## src/rtl/key_ctrl.sv

```systemverilog
// Key-driven control of run/gate/page for a frequency meter: press, long-press and release handling.
// Optional auto-repeat of held up/down keys is enabled by defining KEY_CTRL_REPEAT_EN.
module key_ctrl #(
    parameter int unsigned p_system_clk = 100_000_000,
    parameter int unsigned p_long_ms    = 1000,
    parameter int unsigned p_repeat_ms  = 200
) (
    input  logic       clk,
    input  logic       rstn,
    input  logic       i_key_val,
    input  logic [4:0] i_key,
    output logic       o_run,
    output logic [1:0] o_gate_sel,
    output logic [1:0] o_page,
    output logic       o_clr
);

    localparam int unsigned TICK_CYC = p_system_clk / 1000;
    localparam int unsigned PW       = (TICK_CYC > 1) ? $clog2(TICK_CYC) : 1;
    localparam logic [PW-1:0] TICK_LAST = PW'(TICK_CYC - 1);
    localparam logic [9:0] LONG_MS   = 10'(p_long_ms);
    localparam logic [9:0] REPEAT_MS = 10'(p_repeat_ms);

    localparam logic [4:0] K_RUN   = 5'b00001;
    localparam logic [4:0] K_UP    = 5'b00010;
    localparam logic [4:0] K_DOWN  = 5'b00100;
    localparam logic [4:0] K_LEFT  = 5'b01000;
    localparam logic [4:0] K_RIGHT = 5'b10000;

    typedef enum logic [1:0] {S_IDLE, S_PRESS, S_LONG, S_REPEAT} state_t;

    state_t        r_state;
    logic [4:0]    r_key_prev;
    logic [4:0]    r_trk;
    logic [PW-1:0] r_presc;
    logic [9:0]    r_ms_cnt;

    logic [4:0] w_press;
    logic [4:0] w_first;
    logic       w_rel;
    logic       w_tick;
    logic [9:0] w_ms_lim;
    logic       w_ms_hit;
    logic [1:0] w_gate_new;

    function automatic logic [1:0] f_gate_step(input logic [4:0] key, input logic [1:0] gate);
        if (key == K_UP)
            return (gate == 2'd3) ? gate : gate + 2'd1;
        else if (key == K_DOWN)
            return (gate == 2'd0) ? gate : gate - 2'd1;
        else
            return gate;
    endfunction

    // Lowest-index new press wins; two's-complement isolates the lowest set bit.
    assign w_press    = i_key & ~r_key_prev;
    assign w_first    = w_press & (~w_press + 5'd1);
    assign w_rel      = i_key_val && ((r_trk & ~i_key) != '0);
    assign w_tick     = (r_presc == TICK_LAST);
    assign w_ms_lim   = (r_state == S_REPEAT) ? REPEAT_MS : LONG_MS;
    assign w_ms_hit   = (r_ms_cnt >= w_ms_lim);
    assign w_gate_new = f_gate_step(w_first, o_gate_sel);

    always_ff @(posedge clk or negedge rstn) begin
        if (!rstn) begin
            r_state    <= S_IDLE;
            r_key_prev <= '0;
            r_trk      <= '0;
            r_presc    <= '0;
            r_ms_cnt   <= '0;
            o_run      <= 1'b1;
            o_gate_sel <= 2'd2;
            o_page     <= 2'd0;
            o_clr      <= 1'b0;
        end else begin
            o_clr <= 1'b0;
            if (i_key_val)
                r_key_prev <= i_key;

            if (r_state != S_IDLE) begin
                if (w_tick) begin
                    r_presc <= '0;
                    if (r_ms_cnt != '1)
                        r_ms_cnt <= r_ms_cnt + 10'd1;
                end else begin
                    r_presc <= r_presc + PW'(1);
                end
            end

            case (r_state)
                S_IDLE: begin
                    if (i_key_val && (w_press != '0)) begin
                        r_trk    <= w_first;
                        r_presc  <= '0;
                        r_ms_cnt <= '0;
                        r_state  <= S_PRESS;
                        if (w_first == K_UP || w_first == K_DOWN) begin
                            o_gate_sel <= w_gate_new;
                            o_clr      <= (w_gate_new != o_gate_sel);
                        end else if (w_first == K_LEFT) begin
                            o_page <= (o_page == 2'd0) ? 2'd2 : o_page - 2'd1;
                        end else if (w_first == K_RIGHT) begin
                            o_page <= (o_page >= 2'd2) ? 2'd0 : o_page + 2'd1;
                        end
                    end
                end
                S_PRESS: begin
                    if (w_rel) begin
                        if (r_trk == K_RUN) begin
                            o_run <= ~o_run;
                            o_clr <= 1'b1;
                        end
                        r_trk   <= '0;
                        r_state <= S_IDLE;
                    end else if (w_ms_hit) begin
                        if (r_trk == K_RUN) begin
                            o_gate_sel <= 2'd2;
                            o_page     <= 2'd0;
                            o_run      <= 1'b1;
                            o_clr      <= 1'b1;
                            r_state    <= S_LONG;
                        end else if (r_trk == K_UP || r_trk == K_DOWN) begin
`ifdef KEY_CTRL_REPEAT_EN
                            // The long-press threshold delivers the first repeat.
                            o_gate_sel <= f_gate_step(r_trk, o_gate_sel);
                            o_clr      <= (f_gate_step(r_trk, o_gate_sel) != o_gate_sel);
                            r_ms_cnt   <= '0;
                            r_state    <= S_REPEAT;
`else
                            r_state    <= S_LONG;
`endif
                        end else begin
                            r_state <= S_LONG;
                        end
                    end
                end
                S_LONG: begin
                    if (w_rel) begin
                        r_trk   <= '0;
                        r_state <= S_IDLE;
                    end
                end
                S_REPEAT: begin
`ifdef KEY_CTRL_REPEAT_EN
                    if (w_rel) begin
                        r_trk   <= '0;
                        r_state <= S_IDLE;
                    end else if (w_ms_hit) begin
                        o_gate_sel <= f_gate_step(r_trk, o_gate_sel);
                        o_clr      <= (f_gate_step(r_trk, o_gate_sel) != o_gate_sel);
                        r_ms_cnt   <= '0;
                    end
`else
                    r_trk   <= '0;
                    r_state <= S_IDLE;
`endif
                end
                default: r_state <= S_IDLE;
            endcase
        end
    end

endmodule

```

## config.mk

```make
export PLATFORM = asap7
export DESIGN_NAME = key_ctrl
export DESIGN_NICKNAME = d
export VERILOG_FILES = /design/src/rtl/key_ctrl.sv
export SDC_FILE = /design/constraint.sdc
export NUM_CORES = 1
export LEC_CHECK = 0
export BUFFER_PORTS_ARGS = -buffer_cell BUFx4_ASAP7_75t_R
export CAP_MARGIN = 40
export CORE_MARGIN = 0.5
export CORE_UTILIZATION = 49
export CORNER = TC
export DETAILED_ROUTE_END_ITERATION = 6
export GPL_TIMING_DRIVEN = 1
export MAX_ROUTING_LAYER = M5
export PLACE_DENSITY_LB_ADDON = 0.05
export REMOVE_ABC_BUFFERS = 1
export SETUP_SLACK_MARGIN = 2.0
export SKIP_LAST_GASP = 1
export SLEW_MARGIN = 20
export SYNTH_ARGS = -nofsm -noshare
export SYNTH_HDL_FRONTEND = slang
export SYNTH_SLANG_ARGS = --single-unit
export TNS_END_PERCENT = 1
```

## constraint.sdc

```tcl
# times in ps, capacitances in fF
create_clock -name clk -period 816 [get_ports clk]
set_clock_uncertainty 15 [all_clocks]
set_input_delay 163.2 -clock clk [delete_from_list [all_inputs] [get_ports clk]]
set_output_delay 163.2 -clock clk [all_outputs]
set_load 10 [all_outputs]
```

Word level (Yosys, flattened, before mapping)
Cells that the tools add are included.
{"block": "op_classes", "n_addsub": 7, "n_mul": 0, "div": 0, "n_lt_le_gt_ge": 2, "n_eq_ne": 22, "shift": 0, "mux": 48, "bitwise": 7, "reduce_logical": 17}
{"cell": "$mux 17", "count": 4}
{"cell": "$mux 10", "count": 6}
{"cell": "$mux 2", "count": 22}
{"cell": "$add 17x1->17 const B", "count": 1}
{"cell": "$eq 17x17->1 const B", "count": 1}
{"cell": "$and 5x5->5", "count": 3}
{"cell": "$not 5->5", "count": 3}
{"cell": "$pmux 5 s3", "count": 1}
{"cell": "$ne 2x2->1 const B", "count": 7}
{"cell": "$add 10x1->10 const B", "count": 1}
{"cell": "$ge 10x10->1", "count": 1}
{"cell": "$mux 5", "count": 2}
{"cell": "$ne 10x10->1 const B", "count": 1}
{"cell": "$reduce_bool 5->1", "count": 2}
{"cell": "$mux 1", "count": 9}
{"cell": "$pmux 2 s2", "count": 2}
{"cell": "$pmux 2 s4", "count": 1}
{"cell": "$reduce_and 7->1", "count": 1}
{"cell": "$eq 2x2->1 const B", "count": 3}
{"cell": "$logic_not 2->1", "count": 3}
{"cell": "$ne 3x3->1 const B", "count": 2}
{"cell": "$reduce_and 3->1", "count": 2}
{"cell": "$reduce_and 6->1", "count": 1}
{"cell": "$reduce_bool 2->1", "count": 3}
{"cell": "other kinds (18)", "count": 21}
{"block": "word_totals", "regBits": 45, "latchBits": 0, "ram_bits": 0, "romBits": 0, "wordCells": 112, "memories": 0}

Longest topological paths before layout
Gate-level depths: netlist of the first run.
{"block": "depth", "word_depth": 12, "ltp_mapped": 7, "ltp_nobuf": 5}

Least setup slack after synthesis of the first run
No wires, ideal clock.
{"block": "synth_path", "path_type": "in2reg", "from": "in i_key[0]", "to": "reg o_gate_sel[0]", "arrival_time_ps": 351.4, "required_ps": 778.1, "slack_ps": 426.7, "stages": 6, "path_buffers": 1, "path_cell_list": "AO222x2 -> OA211x2 -> BUFx2 -> AOI21x1 -> OR3x1 -> AO22x1"}
{"block": "synth_via", "elab_chain_cells": 10, "elab_cells_between_ends": 22}
{"element": "from (decl)", "line_no": "11", "rtl": "input logic [4:0] i_key,"}
{"element": "$and 5x5->5", "line_no": "56", "rtl": "assign w_press = i_key & ~r_key_prev;"}
{"element": "$not 5->5", "line_no": "57", "rtl": "assign w_first = w_press & (~w_press + 5'd1);"}
{"element": "$add 5x1->5", "line_no": "57"}
{"element": "$and 5x5->5", "line_no": "57"}
{"element": "$eq 5x3->1", "line_no": "49, 97"}
{"element": "$mux 2", "line_no": "49", "rtl": "else if (key == K_DOWN)"}
{"element": "$mux 2", "line_no": "47", "rtl": "if (key == K_UP)"}
{"element": "$mux 2", "line_no": "97", "rtl": "if (w_first == K_UP || w_first == K_DOWN) begin"}
{"element": "$mux 2", "line_no": "92", "rtl": "if (i_key_val && (w_press != '0)) begin"}
{"element": "$pmux 2 s2", "line_no": "90", "rtl": "case (r_state)"}
{"element": "to (signal assigned)", "line_no": "98", "rtl": "o_gate_sel <= w_gate_new;"}
{"element": "to (decl)", "line_no": "13", "rtl": "output logic [1:0] o_gate_sel,"}
Several ways; a longest one is shown, not always the timed one. The select of a mux whose other input is x is not followed.
A chain may end at the register's enable or synchronous reset.

Worst setup path after layout of the first run
{"block": "layout_path", "from": "reg r_presc[0]", "to": "reg r_ms_cnt[5]"}
{"block": "layout_via", "elab_chain_cells": 5}
{"element": "from (decl)", "line_no": "35", "rtl": "logic [PW-1:0] r_presc;"}
{"element": "from (signal assigned)", "line_no": "86", "rtl": "r_presc <= r_presc + PW'(1);"}
{"element": "$eq 17x17->1 *", "line_no": "59", "rtl": "assign w_tick = (r_presc == TICK_LAST);"}
{"element": "$mux 10 *", "line_no": "81", "rtl": "if (w_tick) begin"}
{"element": "$mux 10 *", "line_no": "80", "rtl": "if (r_state != S_IDLE) begin"}
{"element": "$mux 10", "line_no": "92"}
{"element": "$mux 10 *", "line_no": "90"}
{"element": "to (signal assigned)", "line_no": "84", "rtl": "r_ms_cnt <= r_ms_cnt + 10'd1;"}
{"element": "to (decl)", "line_no": "36", "rtl": "logic [9:0] r_ms_cnt;"}
Every way passes the cells marked *; elsewhere a longest branch is shown, timed or not.

==> flow_summary.toml, run 1 <==
[placement]
post-dp-hpwl_um = 509
gp_congestion = 0.610
dp.cells = 405
io_buffers = 13

[grt]
grt_max_degree = 46
grt_pass1_wl_mm = 1.15
grt_usage = 0.115
busiest_layer = "M2"
first_global_vias = 2544
grt-ovfl-total = 0
m2_usage = 0.214
grt_use_m4 = 0.0199
m3_usage = 0.182

[cts]
ctsHoldBuffers = 0
ctsLongestPathBuffers = 2
post-cts-setup-buffers = 0
cts.clk_slew.worst_paths_ps = 44
cts_resized = 0
clockRootBuffer = "BUFx2"
cts_buffers = 5
cts-htree-levels = 2
worstSkewPairLatency_ps = 57
cts_tree = "done"
cts.sinks = 45

[outcome]
status = "complete, no violations"

[floorplanning]
rows = 33
dieArea_um2 = 102
die_w_um = 10.1
core_area_um2 = 80.4
die_h_um = 10.1
io_pins = 14
start_util = 0.506

[synthesis]
async_flop_share = 1.00
ys_ff_latch = 45
synth-seq-area-share = 0.420
yosys_warnings = 1
synth-main-ff-cell = "DFFASRHQNx1"
netlist_instances = 293
syn_area_um2 = 40.6
synth_cell_type_count = 34
synth.avg_cell_area_um2 = 0.139

[detailed_routing]
viasPerCell = 6.91
drt_iter0_markers = 55
wl_per_cell_um = 1.71
ant_nets = 0
drt_first_pass_iters = 4
wl_um = 706
vias = 2854
drc_errors = 0

[finish]
area_growth_pct = 11.9
n_fill_cell = 464
diodes = 0
layoutNonFillerInstCount = 413
drive_above_1_share = 0.222
fin_nets = 354
multi_input_area_um2 = 21.3
seqCellArea_um2 = 17.1

[timing]
setup_tns_ps = 0
maxSlewViolCount = 0
rsz0062_at_grt = "false"
period_share = 0.463
layout_min_cycle_time_ps = 378
fmax_mhz = 2650
setup_violations = 0
slew-limit-headroom = 0.649
hold_viol = 0
tightest_slew_ps = 112

[setup_path]
worstSetupStartpointType = "register"
cp.required_ps = 856
crit_slowest_cell = "DFFASRHQNx1"
crit_type = "reg2reg"
cp-end-kind = "register"
max_stage_delay_ps = 86
crit_top_cell = "OR4x1"
worstPathMaxFanout = 9
critPathArrivalTime_ps = 418
worstPathCellList = "OR4x1, OR5x1, OR4x1, OR3x1, OA211x2"

[pwr]
leakagePower_nw = 31.0
power_density_nw_per_um2 = 4420
total_power_mw = 0.201
peakVddDrop_v = 0.00144

[job]
cap_violations = 0

[hold_path]
hp-class = "reg2reg"
## synth_stat cells (all sizes together), types with 8 or more instances
cell type	n	area share
OA21	10	0.025
DFFASRHQN	45	0.42
OA211	10	0.029
OAI21	19	0.055
OR2	12	0.026
AND3	11	0.024
BUF	11	0.023
NAND2	11	0.024
AO21	31	0.067
INV	29	0.031
OR3	23	0.050
AND2	11	0.024
AND4	8	0.020
NOR2	16	0.034
## power by group
part | total, mW | internal [mW] | switching, mW
combinational | 0.0984 | 0.0404 | 0.0580
clock | 0.0309 | 0.00881 | 0.0221
sequential | 0.0717 | 0.0590 | 0.0128
total | 0.201 | 0.108 | 0.0928
## cell families (layout without fill, tap and decap cells)
family / after synthesis / in the layout / share of synthesized area
AND/OR/NAND/NOR: 110 / 110 / 0.252
other: 1 / 45 / 0.00108
AO/OA/AOI/OAI: 91 / 91 / 0.249
XOR/XNOR: 6 / 6 / 0.0237
buffers and inverters: 40 / 50 / 0.0545
flip-flops: 45 / 45 / 0.420
## sequential cells by signal, indices dropped and copies added, names as in the netlist
name / count
o_clr: 1
o_gate_sel: 2
o_page: 2
o_run: 1
r_key_prev: 5
r_ms_cnt: 10
r_presc: 17
r_state: 2
r_trk: 5
## cell type report
| type | instances | area share |
|---|---|---|
| sequential | 45 | 0.375 |
| timing repair buffer | 13 | 0.0292 |
| tie | 45 | 0.0433 |
| inverter | 29 | 0.0279 |
| clock inverter | 2 | 0.00385 |
| clock buffer | 6 | 0.00962 |
| multi-input combinational | 207 | 0.469 |
| tap | 66 | 0.0423 |
## metal layers
metal / share of wire / wire length (um) / vias to the layer above
M1: - / - / 1113
M2: 0.41 / 292 / 1629
M3: 0.51 / 362 / 102
M4: 0.061 / 43 / 10
M5: 0.011 / 8 / 0
M6: 0 / 0 / 0
M7: 0 / 0 / -
## layout by cell type, fill, tap and decap left out, types with 12 or more instances in the layout
cell type	Yosys	layout
BUFx4	0	13
TIEHIx1	1	45
OR3x1	23	23
OR2x2	12	12
OAI21x1	19	19
DFFASRHQNx1	45	45
INVx1	29	29
NOR2x1	16	16
AO21x1	31	31
## path summary, 6_finish.rpt
kind	depth (start not counted)	slack [ps]	to	from
max reg2reg	5	438	r_ms_cnt[5]	r_presc[0]
min in group asynchronous	1	102	r_ms_cnt[1]	rstn
max in group asynchronous	1	624	o_gate_sel[1]	rstn
min	1	42	r_trk[1]	r_trk[1]
max	5	438	r_ms_cnt[5]	r_presc[0]
min reg2reg	1	42	r_trk[1]	r_trk[1]
## critical path: cells and delay by family, from the launching register on
| kind | cells | cell delay [ps] |
|---|---|---|
| simple gates | 4 | 240 |
| flops | 1 | 86 |
| compound gates | 1 | 33 |
## metrics by stage
stage,cell area (um2),setup slack [ps],util,hold slack (ps)
floorplan,41.6,441,-,41.7
global placement,44.9,405,0.558,44.8
detailed placement,44.9,402,0.558,44.7
CTS,45.5,438,0.566,41.7
global route,45.5,430,0.566,44.0
finish,45.5,438,0.566,42.0
Note: power is estimated with default switching activity, not from simulation.
==> run 2, diff against run 1 <==
==> constraint.sdc (replaced) <==
# times in ps, capacitances in fF
create_clock -name clk -period 370 [get_ports clk]
set_clock_uncertainty 15 [all_clocks]
set_input_delay 74 -clock clk [delete_from_list [all_inputs] [get_ports clk]]
set_output_delay 74 -clock clk [all_outputs]
set_load 10 [all_outputs]
==> flow_summary.toml, run 2 (synthesis gave the netlist of run 1 again) <==
[outcome]
status = "complete, no violations"

[timing]
fmax_mhz = 2910
tightest_slew_ps = 112
hold_viol = 0
maxSlewViolCount = 0
rsz0062_at_grt = "false"
slew-limit-headroom = 0.649
period_share = 0.929
setup_tns_ps = 0
setup_violations = 0
layout_min_cycle_time_ps = 344

[setup_path]
worstSetupStartpointType = "register"
path_buf_inv = 0
crit_slowest_cell = "DFFASRHQNx1"
worstPathCellList = "OR4x1, OR5x1, OR4x1, OR3x1, OA211x2"
reg2reg_from = "r_presc[3]"
worstPathMaxFanout = 8
crit_top_cell = "OR4x1"
crit_type = "reg2reg"
reg2reg_to = "r_ms_cnt[5]"
cp.required_ps = 408
max_stage_delay_ps = 77
critPathArrivalTime_ps = 382
cp-end-kind = "register"
r2r_cells = 5
r2r_slack_ps = 26
crit_family = "simple AND/OR/NAND/NOR gates"

[grt]
grt-ovfl-total = 0
grt_max_degree = 46
grt_pass1_wl_mm = 1.24
first_global_vias = 2695
grt_usage = 0.124

[floorplanning]
die_w_um = 10.1
rows = 33
dieArea_um2 = 102
start_util = 0.506
die_h_um = 10.1
core_area_um2 = 80.4
io_pins = 14

[cts]
post-cts-setup-buffers = 0
cts.sinks = 45
cts_buffers = 5
cts.clk_slew.worst_paths_ps = 46
clockRootBuffer = "BUFx2"
cts_resized = 0
worstSkewPairLatency_ps = 59
cts_tree = "done"
ctsLongestPathBuffers = 2
ctsHoldBuffers = 0
cts-htree-levels = 2

[finish]
largest_register_ff_count = 17
diodes = 0
top_regs = "r_presc (17), r_ms_cnt (10)"
drive_above_1_share = 0.242
final_cell_mix = "DFFASRHQNx1 (45), TIEHIx1 (45), AO21x1 (31)"
fin_util = 0.578
area_growth_pct = 14.2
n_fill_cell = 450
fin_nets = 363
top_register = "r_presc"
layoutNonFillerInstCount = 422

[detailed_routing]
wl_m2_um = 287
ant_nets = 0
viasPerCell = 7.00
drt_first_pass_iters = 3
vias = 2954
drt_iter0_markers = 54
wl_um = 744
wl_m4_um = 39
drc_errors = 0
wl_m3_um = 408
wl_per_cell_um = 1.76

[placement]
post-dp-hpwl_um = 541
gp_congestion = 0.549
io_buffers = 13
dp.cells = 414

[pwr]
leakagePower_nw = 32.6
peakVddDrop_v = 0.00312
power_density_nw_per_um2 = 10100

[job]
cap_violations = 0

[hold_path]
hp-class = "in2async"
-- run 2: cell types whose count changed in the layout (fill, tap and decap cells not counted) --
cell	before	now
BUFx2	6	5
INVx3	1	0
INVx6	0	1
INVx4	0	1
BUFx3	0	9
INVx5	1	0
BUFx10	0	1
-- run 2: routing by layer --
layer / vias to the layer above / GRT usage / share of wire
M1: 1131 / - / -
M2: 1707 / 0.218 / 0.39
M3: 106 / 0.210 / 0.55
M4: 10 / 0.0138 / 0.052
M5: 0 / 0.0177 / 0.011
M6: 0 / - / 0
M7: - / - / 0
-- run 2: power breakdown --
group / internal (mW) / switching, mW / total (mW) / leakage [nW]
sequential: 0.130 / 0.0218 / 0.152 / 6.82
clock: 0.0285 / 0.0516 / 0.0802 / 0.904
combinational: 0.100 / 0.139 / 0.239 / 24.9
total: 0.259 / 0.212 / 0.471 / 32.6
-- run 2: area by class of cell --
| cell class | count | area [um2] | share of cell area |
|---|---|---|---|
| multi-input combinational | 207 | 21.3 | 0.459 |
| clock buffer | 6 | 0.569 | 0.0122 |
| sequential | 45 | 17.1 | 0.367 |
| clock inverter | 2 | 0.204 | 0.00440 |
| timing repair buffer | 22 | 2.11 | 0.0455 |
| inverter | 29 | 1.27 | 0.0273 |
| tie | 45 | 1.97 | 0.0424 |
| tap | 66 | 1.92 | 0.0415 |
-- run 2: how the worst max path moves through the flow --
| stage | startpoint | endpoint | slack, ps | cells after the start |
|---|---|---|---|---|
| 6_report | r_presc[3] | r_ms_cnt[5] | 26 | 5 |
| 4_1_cts | r_presc[3] | r_ms_cnt[5] | 28 | 5 |
| 3_5_place_dp | r_presc[3] | r_ms_cnt[5] | 36 | 5 |
| 3_3_place_gp | r_presc[3] | r_ms_cnt[5] | 38 | 5 |
| 5_1_grt | r_presc[3] | r_ms_cnt[5] | 20 | 5 |
| 2_1_floorplan | r_presc[0] | r_ms_cnt[5] | 22 | 5 |
-- run 2: through the flow --
step                      area, um2  hold WS (ps)  total power, mW  setup slack (ps)
final                          46.4          15.8            0.471              26.2
after global routing           46.4          13.7            0.490              19.8
after CTS                      46.4          16.2            0.473              28.1
after detailed placement       45.7          45.1            0.396              35.7
after global placement         45.7          43.7            0.393              38.4
after floorplan                41.6          32.3            0.340              21.5
-- run 2: worst reg2reg max path, stage delays in order, from the launching register on --
cell and delay (ps):
DFFASRHQNx1 77, OR4x1 53, OR5x1 62, OR4x1 63, OR3x1 39, OA211x2 32
==> run 3, diff against run 2 <==
--- a/config.mk
+++ b/config.mk
@@ -5,7 +5,7 @@
 export SDC_FILE = /design/constraint.sdc
 export NUM_CORES = 1
 export LEC_CHECK = 0
-export BUFFER_PORTS_ARGS = -buffer_cell BUFx4_ASAP7_75t_R
+export BUFFER_PORTS_ARGS = -buffer_cell BUFx3_ASAP7_75t_R
 export CAP_MARGIN = 40
 export CORE_MARGIN = 0.5
 export CORE_UTILIZATION = 49
==> flow_summary.toml, run 3 (synthesis gave the netlist of run 1 again) <==
[cts]
clockRootBuffer = "BUFx2"
ctsHoldBuffers = 0
cts_buffers = 5
cts_resized = 0
worstSkewPairLatency_ps = 57
cts-htree-levels = 2
ctsLongestPathBuffers = 2
cts_tree = "done"
cts.clk_slew.worst_paths_ps = 44
post-cts-setup-buffers = 0
cts.sinks = 45

[pwr]
total_power_mw = 0.481
peakVddDrop_v = 0.00292
leakagePower_nw = 32.4
power_density_nw_per_um2 = 10400

[finish]
n_fill_cell = 456
multi_input_area_um2 = 21.3
area_growth_pct = 13.9
drive_above_1_share = 0.239
top_regs = "r_presc (17), r_ms_cnt (10)"
fin_util = 0.576
seqCellArea_um2 = 17.1
design_area_um2 = 46.3
top_register = "r_presc"
diodes = 0
final_cell_mix = "DFFASRHQNx1 (45), TIEHIx1 (45), AO21x1 (31)"
fin_nets = 362
largest_register_ff_count = 17

[detailed_routing]
ant_nets = 0
drc_errors = 0
wl_um = 750
viasPerCell = 6.83
drt_iter0_markers = 72
drt_first_pass_iters = 3
vias = 2876
wl_per_cell_um = 1.78

[floorplanning]
dieArea_um2 = 102
start_util = 0.506
rows = 33
core_area_um2 = 80.4
die_h_um = 10.1
io_pins = 14
die_w_um = 10.1

[placement]
post-dp-hpwl_um = 546
preCtsSetupSlack_ps = 36.6
io_buffers = 13
dpl-instance-area_um2 = 45.4
gp_congestion = 0.543

[grt]
grt-ovfl-total = 0
grt_max_degree = 46
grt_usage = 0.125
grt_pass1_wl_mm = 1.25
first_global_vias = 2698

[setup_path]
crit_top_cell = "OR4x1"
worstPathCellList = "OR4x1, OR5x1, OR4x1, OR3x1, OA211x2"
cp-end-kind = "register"
r2r_slack_ps = 30
r2r_cells = 5
startpoint = "r_presc[3]"
crit_slowest_cell = "DFFASRHQNx1"
critPathArrivalTime_ps = 378
crit_family = "simple AND/OR/NAND/NOR gates"
crit_type = "reg2reg"
worstSetupStartpointType = "register"
cp.required_ps = 408
path_buf_inv = 0
reg2reg_to = "r_ms_cnt[5]"
worstPathMaxFanout = 8
max_stage_delay_ps = 76
reg2reg_from = "r_presc[3]"

[timing]
hold_viol = 0
maxSlewViolCount = 0
setup_tns_ps = 0
layout_min_cycle_time_ps = 340
setup_violations = 0
period_share = 0.919
rsz0062_at_grt = "false"
slew-limit-headroom = 0.555
fmax_mhz = 2940
setup_ws_ps = 30.0
tightest_slew_ps = 142

[job]
cap_violations = 0

[hold_path]
hp-class = "in2reg"
min_from = "i_key[2]"
whs_path_depth = 2
worstHoldEndpoint = "r_key_prev[2]"

[outcome]
status = "complete, no violations"
## run 3: cell count changes in the layout (fill, tap and decap cells not counted)
cell	before	now
INVx4	1	0
BUFx4	13	0
BUFx3	9	21
INVx6	1	0
BUFx8	0	2
## run 3: report_power, final
| part | switching, mW | internal [mW] | leakage, nW |
|---|---|---|---|
| combinational | 0.140 | 0.0981 | 24.4 |
| clock | 0.0480 | 0.0432 | 1.13 |
| sequential | 0.0216 | 0.130 | 6.82 |
| total | 0.210 | 0.271 | 32.4 |
## run 3: cell type report
| cell class | instances | area share |
|---|---|---|
| clock buffers | 8 | 0.0198 |
| inverters | 29 | 0.0274 |
| multi-input cells | 207 | 0.460 |
| flip-flops and latches | 45 | 0.369 |
| well taps | 66 | 0.0416 |
| tie cells | 45 | 0.0425 |
| repair buffers | 21 | 0.0397 |
## run 3: worst max-delay path by stage
stage / end / slack [ps] / cells after the start
finish: r_ms_cnt[5] / 30 / 5
CTS: r_ms_cnt[5] / 30 / 5
detailed placement: r_ms_cnt[5] / 37 / 5
floorplan: r_ms_cnt[5] / 22 / 5
global route: r_ms_cnt[5] / 22 / 5
global placement: r_ms_cnt[5] / 39 / 5
## run 3: worst reg2reg max path: stages, from the launching register on
cell and delay (ps):
DFFASRHQNx1 76, OR4x1 52, OR5x1 60, OR4x1 64
OR3x1 40, OA211x2 32
## run 3: routing by layer
layer / vias to the layer above / wire [um] / GRT usage / share of wire
M3: 114 / 413 / 0.211 / 0.55
M1: 1129 / - / - / -
M5: 0 / 8 / 0.0164 / 0.011
M2: 1623 / 283 / 0.218 / 0.38
M4: 10 / 44 / 0.0183 / 0.059
M6: 0 / 0 / - / 0
M7: - / 0 / - / 0
## run 3: metrics by stage
| stage | cells | hold slack, ps |
|---|---|---|
| after floorplan | 326 | 32.3 |
| after global routing | 421 | 12.1 |
| after global placement | 413 | 44.1 |
| after CTS | 421 | 14.8 |
| after detailed placement | 413 | 44.8 |
| final | 421 | 15.8 |
